--- src/rtl/quad_pkg.sv ---
// rtl/quad_pkg.sv - phase/transition types and the quadrature step classifier
package quad_pkg;

    typedef enum logic [1:0] {
        S00 = 2'b00,
        S01 = 2'b01,
        S11 = 2'b11,
        S10 = 2'b10
    } phase_t;

    typedef enum logic [1:0] {
        X_NONE,
        X_UP,
        X_DOWN,
        X_ILLEGAL
    } xfer_t;

    // Successor of a phase in the counting-up direction: S00->S01->S11->S10->S00.
    function automatic phase_t next_up(input phase_t p);
        phase_t n;
        case (p)
            S00:     n = S01;
            S01:     n = S11;
            S11:     n = S10;
            S10:     n = S00;
            default: n = S00;
        endcase
        return n;
    endfunction

    // Gray-code property: a legal step flips exactly one bit, so any step that is
    // neither "no change" nor "both bits" is either the up successor or the down one.
    function automatic xfer_t classify(input phase_t prev, input phase_t cur);
        logic [1:0] diff;
        diff = prev ^ cur;
        if (diff == 2'b00)
            return X_NONE;
        else if (diff == 2'b11)
            return X_ILLEGAL;
        else if (next_up(prev) == cur)
            return X_UP;
        else
            return X_DOWN;
    endfunction

endpackage

--- src/rtl/sync_2ff.sv ---
// rtl/sync_2ff.sv - W-bit two-flop synchronizer, no reset
//  clk   in  clock of the receiving domain
//  d     in  W-bit asynchronous input
//  q     out W-bit synchronized output (two clk of latency)
module sync_2ff #(
    parameter int W = 2
) (
    input  logic         clk,
    input  logic [W-1:0] d,
    output logic [W-1:0] q
);

    logic [W-1:0] meta;
    logic [W-1:0] stable;

    // Deliberately unreset so the chain keeps sampling the pins while rst is held.
    always_ff @(posedge clk) begin
        meta   <= d;
        stable <= meta;
    end

    assign q = stable;

endmodule

--- src/rtl/quad_decoder.sv ---
// rtl/quad_decoder.sv - quadrature A/B receiver with direction, step pulse and position count
//  clk         in   single clock, posedge
//  rst         in   synchronous reset, active-high
//  quad_a      in   phase A, asynchronous
//  quad_b      in   phase B, asynchronous
//  en          in   1 = count legal steps, 0 = track phase/direction only
//  step        out  one-cycle pulse per counted legal transition
//  UorD        out  direction of the last legal transition, 1 = up
//  count       out  wrap-around position count
//  err         out  one-cycle pulse when both phases changed together
//  err_sticky  out  latched err, cleared only by rst
module quad_decoder
    import quad_pkg::*;
#(
    parameter int length = 4
) (
    input  logic              clk,
    input  logic              rst,
    input  logic              quad_a,
    input  logic              quad_b,
    input  logic              en,
    output logic              step,
    output logic              UorD,
    output logic [length-1:0] count,
    output logic              err,
    output logic              err_sticky
);

    localparam logic [length-1:0] COUNT_ONE = {{(length-1){1'b0}}, 1'b1};

    logic [1:0] sync_ab;
    phase_t     cur_phase;
    phase_t     prev_phase;
    xfer_t      xfer;

    sync_2ff #(.W(2)) u_sync (
        .clk (clk),
        .d   ({quad_a, quad_b}),
        .q   (sync_ab)
    );

    assign cur_phase = phase_t'(sync_ab);
    assign xfer      = classify(prev_phase, cur_phase);

    // Tracks the synchronized phase even during reset, so releasing rst never
    // sees a stale previous phase and cannot produce a spurious step or err.
    always_ff @(posedge clk) begin
        prev_phase <= cur_phase;
    end

    always_ff @(posedge clk) begin
        if (rst) begin
            count      <= '0;
            UorD       <= 1'b1;
            step       <= 1'b0;
            err        <= 1'b0;
            err_sticky <= 1'b0;
        end else begin
            step <= 1'b0;
            err  <= 1'b0;
            case (xfer)
                X_UP: begin
                    UorD <= 1'b1;
                    if (en) begin
                        step  <= 1'b1;
                        count <= count + COUNT_ONE;
                    end
                end
                X_DOWN: begin
                    UorD <= 1'b0;
                    if (en) begin
                        step  <= 1'b1;
                        count <= count - COUNT_ONE;
                    end
                end
                X_ILLEGAL: begin
                    err        <= 1'b1;
                    err_sticky <= 1'b1;
                end
                default: ;
            endcase
        end
    end

endmodule

--- config.mk ---
export PLATFORM = ihp-sg13g2
export DESIGN_NAME = quad_decoder
export DESIGN_NICKNAME = d
export VERILOG_FILES = /design/src/rtl/quad_pkg.sv /design/src/rtl/sync_2ff.sv /design/src/rtl/quad_decoder.sv
export SDC_FILE = /design/constraint.sdc
export NUM_CORES = 1
export LEC_CHECK = 0
export BUFFER_PORTS_ARGS = -buffer_cell sg13g2_buf_2
export CAP_MARGIN = 20
export CORE_AREA = 18 18 81 84
export CTS_CLUSTER_DIAMETER = 120
export CTS_CLUSTER_SIZE = 8
export DETAILED_ROUTE_END_ITERATION = 10
export DIE_AREA = 0 0 99 102
export PLACE_DENSITY = 0.57
export SYNTH_ARGS = -nofsm -noshare
export SYNTH_HDL_FRONTEND = slang
export SYNTH_SLANG_ARGS = --single-unit
--- constraint.sdc ---
create_clock -name clk -period 1.4 [get_ports clk]
set_clock_uncertainty 0.15 [all_clocks]
set_input_delay 0.07 -clock clk [delete_from_list [all_inputs] [get_ports clk]]
set_output_delay 0.07 -clock clk [all_outputs]
set_load 0.1 [all_outputs]
==> impl_metrics.toml, run 1 <==
[status]
status = "completed"

[hold_path]
min_path_cells = 0
worstHoldStart = "u_sync.meta[1]"
worstHoldPathType = "register to register"
hold_end = "u_sync.q[1]"

[grt]
top_usage_layer = "Metal2"
antenna_found_initial = 0
grt_max_degree = 9
overflow = 0
use_metal2_pct = 5.313
metal4_usage_pct = 0
grt_pass1_vias = 420
grt_first_pass_wirelength_mm = 2.368
grt_usage_pct = 2.201
metal3_usage_pct = 3.642

[cells_and_area]
areaGrowthSynthToFinish_pct = 27.67
utilization_pct = 34.03
nets = 90
diodes = 0
drive_above_1_share_pct = 19.28

[drt]
vias = 388
ant_nets = 0
viasPerCell = 4.675
wire_per_inst_um = 16.82
drc = 0
dr.first_iter.drc_count = 12
dr.pass1.iters = 3
wl_mm = 1.396

[sta]
drv_fanout = 0
finalCritPeriodShare_pct = 74.67
relSlewSlack_pct = 91.41
tns_ps = 0
setup_viol = 0
period_minus_slack_ps = 1045
drv_slew = 0
finalHoldViolCount = 0
rsz0062_at_grt = "no"
tightest_slew_ps = 215.4
timing.fmax_mhz = 956.6

[setup_path]
cp-start-kind = "register"
reg2regPathDepth = 4
slowest_delay_ps = 220
endpoint_kind = "register"
cp_cell_sequence = "xnor2_1, and2_2, o21ai_1, mux2_1"
arrival_ps = 960
r2r-end = "count[0]"
r2r-start = "u_sync.q[0]"
crit_slowest_cell = "dfrbpq_1"
reg2reg_setup_slack_ps = 350
critPathRequiredTime_ps = 1310
critical_path.max_fanout = 5
critical_path_class = "register to register"

[yosys]
synthMuxAreaShare_pct = 6.792
synthCells = 51
ys.flop_type = "dfrbpq_1"
synth_compound_area_share_pct = 5.766
syn_area_mm2 = 0.001069
yosysSeqAreaShare_pct = 64.18
synth_comb_area_leader = "simple AND/OR/NAND/NOR gates"
synthSimpleGateAreaFrac_pct = 15.45
ys_types = 18
synth_xor_area_share_pct = 5.433
synth_seq_cells = 14
synth_warnings = 1
yosysMostFrequentCell = "dfrbpq_1"
avgSynthCellArea_um2 = 20.95
synth_top_area_share_pct = 64.18
synthTopCellsByArea = "dfrbpq_1, mux2_1, nor2_1"
synth_area_leader_cell = "dfrbpq_1"
synthTopCellsByCount = "dfrbpq_1, nor2_1, mux2_1, nor2b_1"

[clock_network]
cts_buffer_depth = 2
cts-buffers-inserted = 3
cts_tree = "done"
clock_sinks = 14
clk_latency_ps = 170
cts_resized = 0
clk_pin_slew_ps = 70
htree_num_levels = 1
clockRootBuffer = "buf_2"

[floorplan]
core_mm2 = 0.004010
die_x_um = 99
taps = 0
num_rows = 17
dieArea_mm2 = 0.01010
die_h_um = 102
start_util_pct = 26.65
boundaryPins = 13

[placed_design]
place_congestion = 0.4548
hpwl_mm = 1.136
io_buffers = 12

[power_and_ir_drop]
power.density_mw_per_mm2 = 613.9
ir_drop_mv = 1.577
leakage_nw = 169.6

[run]
cap_violations = 0
## worst max-delay path by stage
stage                 from  endpoint  slack [ps]  cells past startpoint
2_1_floorplan     count[0]  count[2]         150                      4
3_3_place_gp   u_sync.q[0]  count[0]         370                      4
5_1_grt        u_sync.q[1]  count[0]         280                      4
3_5_place_dp   u_sync.q[0]  count[0]         360                      4
4_1_cts        u_sync.q[0]  count[0]         340                      4
6_report       u_sync.q[0]  count[0]         350                      4
## logic make-up (layout without fill, tap and decap cells)
| family | Yosys count | in the layout |
|---|---|---|
| flip-flops | 14 | 14 |
| buffers and inverters | 3 | 22 |
| AND/OR/NAND/NOR | 19 | 19 |
| other | 1 | 14 |
| multiplexers | 4 | 4 |
| AO/OA/AOI/OAI | 6 | 6 |
| XOR/XNOR | 4 | 4 |
## power breakdown
part | internal (W) | switching (W) | total, W
clock network | 0.0000431 | 0.0000737 | 0.000117
logic | 0.0000449 | 0.0000995 | 0.000144
registers | 0.000562 | 0.0000141 | 0.000576
## sequential cells by signal, summed over array words and instances, names as in the netlist
| signal | count |
|---|---|
| u_sync.meta | 2 |
| step | 1 |
| UorD | 1 |
| err | 1 |
| count | 4 |
| prev_phase | 2 |
| u_sync.q | 2 |
| err_sticky | 1 |
## worst max-delay path: cells and delay by family, from the launching register on
family	cells	cell delay, ps
DFF	1	220
AOI/OAI and AO/OA	1	130
muxes	1	180
and+or+nand+nor	1	130
xor gates and xnor gates	1	120
## per-layer routing
| metal | part of all wire, % | wire, um | up-vias |
|---|---|---|---|
| Metal4 | 0.29 | 4 | 0 |
| Metal1 | - | - | 234 |
| Metal5 | 0 | 0 | - |
| Metal3 | 43 | 599 | 2 |
| Metal2 | 57 | 792 | 152 |
## final cells by class
cell class / instances / area [um2]
inverter: 2 / 10.89
fill: 268 / 2645
clock buffer: 3 / 27.22
timing repair buffer: 17 / 181.4
tie: 14 / 101.6
sequential: 14 / 685.8
multi-input combinational: 33 / 357.4
## through the flow
step / hold WS [ps] / total power (W) / instances / setup slack, ps / instance area [um2]
6_report: 54.31 / 0.0008376 / 83 / 354.6 / 1364
5_1_grt: 69.14 / 0.0008691 / 83 / 283.9 / 1364
4_1_cts: 56.33 / 0.0008462 / 83 / 339.2 / 1364
3_5_place_dp: 10.95 / 0.0007256 / 76 / 361.9 / 1272
3_3_place_gp: 11.07 / 0.0007241 / 76 / 370.2 / 1272
2_1_floorplan: -47.77 / 0.0006974 / 64 / 150.8 / 1163
## what timing repair did
action,in CTS,in global routing
setup buffers,0,0
hold buffers,4,0
hold endpoints to repair,5,0
## placed cells by master, fill, tap and decap left out
master         count
dfrbpq_1          14
xor2_1             1
a21oi_1            1
nor3_1             3
and2_2             1
dlygate4sd3_1      4
xnor2_1            3
inv_1              2
and4_1             1
mux2_1             4
a21o_1             1
buf_1              1
nor2_1             8
tiehi             14
buf_2             15
nand2_1            1
nor2b_1            4
nor4_1             1
o21ai_1            2
a22oi_1            2
No activity file was read; power rests on OpenSTA's default activity.
==> run 2, diff against run 1 <==
--- a/config.mk
+++ b/config.mk
@@ -12,7 +12,7 @@
 export CTS_CLUSTER_SIZE = 8
 export DETAILED_ROUTE_END_ITERATION = 10
 export DIE_AREA = 0 0 99 102
-export PLACE_DENSITY = 0.57
+export PLACE_DENSITY = 0.59
 export SYNTH_ARGS = -nofsm -noshare
 export SYNTH_HDL_FRONTEND = slang
 export SYNTH_SLANG_ARGS = --single-unit
==> constraint.sdc (replaced) <==
create_clock -name clk -period 0.9 [get_ports clk]
set_clock_uncertainty 0.15 [all_clocks]
set_input_delay 0.045 -clock clk [delete_from_list [all_inputs] [get_ports clk]]
set_output_delay 0.045 -clock clk [all_outputs]
set_load 0.1 [all_outputs]
==> impl_metrics.toml, run 2 (synthesis results as in run 1) <==
[drt]
wl_metal4_um = 0
viasPerCell = 4.500
dr.pass1.iters = 4
wl_mm = 1.680
dr.first_iter.drc_count = 21
ant_nets = 0
wire_per_inst_um = 17.14
wl_metal3_um = 754
wl_metal2_um = 925
vias = 441
drc = 0

[floorplan]
dieArea_mm2 = 0.01010
die_x_um = 99
num_rows = 17
die_h_um = 102
start_util_pct = 26.65
taps = 0
boundaryPins = 13
core_mm2 = 0.004010

[cells_and_area]
areaGrowthSynthToFinish_pct = 44.65
utilization_pct = 38.55
largest_reg_flops = 4
finalNonFillerCells = 98
largest-register = "count"
final_cell_mix = "buf_1, tiehi, buf_2, dfrbpq_2, dfrbpq_1"
final_common_cell = "buf_1"
nFillCells = 262
diodes = 0
nets = 105
drive_above_1_share_pct = 29.59

[sta]
tightest_slew_ps = 216.4
period_minus_slack_ps = 1059
fin_hold_ws_ps = 57.34
finalHoldViolCount = 0
finalCritPeriodShare_pct = 117.6
drv_slew = 0
setup_viol = 7
timing.fmax_mhz = 944.7
relSlewSlack_pct = 91.37
drv_fanout = 0
rsz0062_at_grt = "yes"
worst_slack_ps = -158.5

[run]
cap_violations = 0

[setup_path]
reg2reg_setup_slack_ps = -160
cp_cell_sequence = "xor2_1, and2_2, o21ai_1, mux2_1"
reg2regPathDepth = 4
critPathRequiredTime_ps = 810
r2r-end = "count[0]"
critical_path.max_fanout = 5
r2r-start = "prev_phase[0]"
arrival_ps = 970
critical_path_class = "register to register"
crit_slowest_cell = "dfrbpq_2"
slowest_delay_ps = 210
endpoint_kind = "register"
cp-start-kind = "register"

[clock_network]
cts_tree = "done"
cts-buffers-inserted = 3
clock_sinks = 14
cts_buffer_depth = 2
clockRootBuffer = "buf_2"
clk_latency_ps = 170
clk_pin_slew_ps = 80
htree_num_levels = 1

[power_and_ir_drop]
ir_drop_mv = 3.798
power.density_mw_per_mm2 = 876.6
leakage_nw = 160.3

[grt]
grt_pass1_vias = 495
grt_max_degree = 9
antenna_found_initial = 0
grt_usage_pct = 2.712
overflow = 0
grt_first_pass_wirelength_mm = 2.923

[hold_path]
min_path_cells = 0
hold_end = "u_sync.q[1]"
worstHoldPathType = "register to register"
worstHoldStart = "u_sync.meta[1]"

[placed_design]
dp_cells = 89
hpwl_mm = 1.301
io_buffers = 12
place_congestion = 0.4608

[status]
violations = "negative setup slack"
status = "finished with violations"
[run 2: cell count changes in the layout (fill, tap and decap cells not counted), moves of 2 or more]
| cell | before | now |
|---|---|---|
| nor3_2 | 0 | 2 |
| nor2_2 | 0 | 2 |
| nor2_1 | 8 | 6 |
| nor3_1 | 3 | 1 |
| buf_8 | 0 | 2 |
| dfrbpq_1 | 14 | 7 |
| dfrbpq_2 | 0 | 7 |
| buf_1 | 1 | 16 |
| buf_2 | 15 | 13 |
[run 2: how the worst max path moves through the flow]
stage	startpoint	to	slack, ps	cells past startpoint
after detailed placement	prev_phase[0]	count[0]	-130	4
after global routing	prev_phase[0]	count[0]	-260	4
after global placement	prev_phase[0]	count[0]	-90	4
after floorplan	count[0]	count[2]	-110	4
after CTS	prev_phase[0]	count[0]	-150	4
final	prev_phase[0]	count[0]	-160	4
[run 2: cell type report]
class / count / area [um2] / share of cell area [%]
Timing Repair Buffer: 32 / 319.3 / 20.66
Sequential cell: 14 / 698.5 / 45.19
Inverter: 2 / 10.89 / 0.7042
Clock buffer: 3 / 27.22 / 1.761
Multi-Input combinational cell: 33 / 388.3 / 25.12
Tie cell: 14 / 101.6 / 6.573
[run 2: through the flow]
| step | total power [W] | setup slack, ps | setup TNS, ps | instance area (um2) |
|---|---|---|---|---|
| after floorplan | 0.001091 | -111.1 | -369.4 | 1181 |
| after global placement | 0.001153 | -93.67 | -417.7 | 1384 |
| after detailed placement | 0.001158 | -133.3 | -538.2 | 1384 |
| after CTS | 0.001359 | -153.5 | -739.6 | 1511 |
| after global routing | 0.001416 | -258.1 | -1376 | 1546 |
| final | 0.001355 | -158.5 | -753.5 | 1546 |
[run 2: timing repair]
item                       4_1_cts  5_1_grt
pin swaps                        4        5
hold endpoints to repair         6        0
resized for setup                4        7
setup endpoints to repair        7        9
setup buffers                    2        1
hold buffers                     4        0
[run 2: power by group]
part | internal, W | switching (W)
Sequential | 0.000882 | 0.0000167
Combinational | 0.0000985 | 0.000176
Clock | 0.0000671 | 0.000114
Total | 0.00105 | 0.000307
[run 2: per-layer routing]
metal	vias to the layer above	GRT usage (%)	share of wire (%)
Metal1	262	-	-
Metal2	179	6.676	55
Metal3	0	4.385	45
Metal4	0	0	0
Metal5	-	0	0
[run 2: worst max-delay path, delay by kind of cell, from the launching register on]
family / cells / cell delay, ps
flops: 1 / 210
simple gates: 1 / 150
compound gates: 1 / 130
xor+xnor: 1 / 130
mux: 1 / 180
==> run 3, diff against run 2 <==
--- a/config.mk
+++ b/config.mk
@@ -9,10 +9,11 @@
 export CAP_MARGIN = 20
 export CORE_AREA = 18 18 81 84
 export CTS_CLUSTER_DIAMETER = 120
-export CTS_CLUSTER_SIZE = 8
+export CTS_CLUSTER_SIZE = 6
 export DETAILED_ROUTE_END_ITERATION = 10
 export DIE_AREA = 0 0 99 102
-export PLACE_DENSITY = 0.59
+export PLACE_DENSITY = 0.57
+export SETUP_SLACK_MARGIN = 0.1
 export SYNTH_ARGS = -nofsm -noshare
 export SYNTH_HDL_FRONTEND = slang
 export SYNTH_SLANG_ARGS = --single-unit
==> constraint.sdc (replaced) <==
create_clock -name clk -period 1 [get_ports clk]
set_clock_uncertainty 0.15 [all_clocks]
set_input_delay 0.05 -clock clk [delete_from_list [all_inputs] [get_ports clk]]
set_output_delay 0.05 -clock clk [all_outputs]
set_load 0.1 [all_outputs]
==> impl_metrics.toml, run 3 (synthesis results as in run 1) <==
[status]
status = "finished with violations"
violations = "negative setup slack"

[setup_path]
crit_family = "flip-flops"
r2r-end = "count[2]"
arrival_ps = 950
endpoint_kind = "register"
critical_path.max_fanout = 3
crit_buf_inv = 1
cp_cell_sequence = "xor2_1, buf_1, nor3_2, a22oi_1, mux2_1"
reg2reg_setup_slack_ps = -30
critical_path_class = "register to register"
r2r-start = "prev_phase[0]"
slowest_delay_ps = 210
crit_slowest_cell = "dfrbpq_2"
critPathRequiredTime_ps = 920
cp-start-kind = "register"
reg2regPathDepth = 5

[drt]
wire_per_inst_um = 16.81
viasPerCell = 4.495
dr.first_iter.drc_count = 17
wl_mm = 1.631
ant_nets = 0
vias = 436
dr.pass1.iters = 4
drc = 0

[cells_and_area]
drive_above_1_share_pct = 27.84
final_cell_mix = "tiehi, buf_2, buf_1, dfrbpq_1, nor2_1"
nFillCells = 265
utilization_pct = 37.69
largest-register = "count"
nets = 103
largest_reg_flops = 4
diodes = 0
areaGrowthSynthToFinish_pct = 41.43

[clock_network]
cts_buffer_depth = 2
clockRootBuffer = "buf_2"
cts-buffers-inserted = 3
clk_pin_slew_ps = 80
clock_sinks = 14
clk_latency_ps = 180
cts_tree = "done"
htree_num_levels = 1

[power_and_ir_drop]
switching_share_pct = 22.95
ir_drop_mv = 6.055
power_w = 0.001223
clockPowerShare_pct = 15.1
leakage_nw = 161.2
internal_power_w = 0.0009425
seq_power_share_pct = 66.3
power.density_mw_per_mm2 = 809.5
power_switching_w = 0.0002808
pwr-share-comb_pct = 18.6

[placed_design]
hpwl_mm = 1.240
place_congestion = 0.4614
io_buffers = 12

[sta]
tightest_slew_ps = 213.7
finalCritPeriodShare_pct = 103.0
worst_slack_ps = -29.56
setup_viol = 4
finalHoldViolCount = 0
relSlewSlack_pct = 91.48
timing.fmax_mhz = 971.3
drv_fanout = 0
rsz0062_at_grt = "yes"
period_minus_slack_ps = 1030
drv_slew = 0
tns_ps = -79.35

[grt]
metal4_usage_pct = 0
top_usage_layer = "Metal2"
antenna_found_initial = 0
grt_max_degree = 9
grt_usage_pct = 2.566
use_metal2_pct = 6.488
grt_first_pass_wirelength_mm = 2.743
overflow = 0
grt_pass1_vias = 461
metal3_usage_pct = 4.013

[run]
cap_violations = 0

[floorplan]
dieArea_mm2 = 0.01010
start_util_pct = 26.65
die_x_um = 99
taps = 0
core_mm2 = 0.004010
die_h_um = 102
boundaryPins = 13
num_rows = 17

[hold_path]
hold_end = "u_sync.q[0]"
worstHoldPathType = "register to register"
worstHoldStart = "u_sync.meta[0]"
min_path_cells = 0
## run 3: cell count changes in the layout (fill, tap and decap cells not counted)
cell      change
a21oi_1       +1
a21oi_2       -1
buf_1         -2
buf_2         +1
buf_4         +2
buf_8         -2
dfrbpq_1      +1
dfrbpq_2      -1
nor2_1        +1
nor2_2        -1
## run 3: timing repair
item                       CTS  global route
cloned                       0             0
setup endpoints to repair    6            10
hold endpoints to repair     6             0
hold buffers                 4             0
setup buffers                2             3
pin swaps                    7             3
gates resized for setup      0             7
## run 3: through the flow
step / setup WS, ps / instances / hold slack (ps) / cell area [um2]
after floorplan: -11.11 / 64 / -67.77 / 1181
after global placement: 3.441 / 84 / -8.787 / 1348
after detailed placement: -21.28 / 84 / -6.611 / 1348
after CTS: -40.16 / 94 / 61.90 / 1462
after global routing: -88.78 / 97 / 64.98 / 1511
final: -29.56 / 97 / 57.26 / 1511
## run 3: per-layer routing
layer   routed length, um  up-vias
Metal1                  -      259
Metal2                909      171
Metal4                 11        0
Metal3                710        6
Metal5                  0        -
## run 3: power by group through the flow
stage	clock network, W	registers [W]	logic [W]
finish	0.000184	0.000811	0.000228
global route	0.000221	0.000812	0.000245
CTS	0.000198	0.000808	0.000220
detailed placement	0	0.000826	0.000208
global placement	0	0.000824	0.000207
floorplan	0	0.000920	0.0000626
## run 3: final cells by class
cell class	instances	area (um2)	area share, %
sequential	14	696.7	46.10
multi-input combinational	33	379.2	25.09
timing repair buffer	30	288.5	19.09
tie	14	101.6	6.723
clock buffer	4	34.47	2.281
inverter	2	10.89	0.7203
## run 3: how the worst max path moves through the flow
stage,endpoint,slack (ps),cells after the start,start
6_report,count[2],-30,5,prev_phase[0]
5_1_grt,count[0],-90,4,u_sync.q[1]
4_1_cts,count[0],-40,4,u_sync.q[1]
3_5_place_dp,count[0],-20,4,prev_phase[0]
3_3_place_gp,count[3],3,4,prev_phase[0]
2_1_floorplan,count[2],-10,4,count[0]
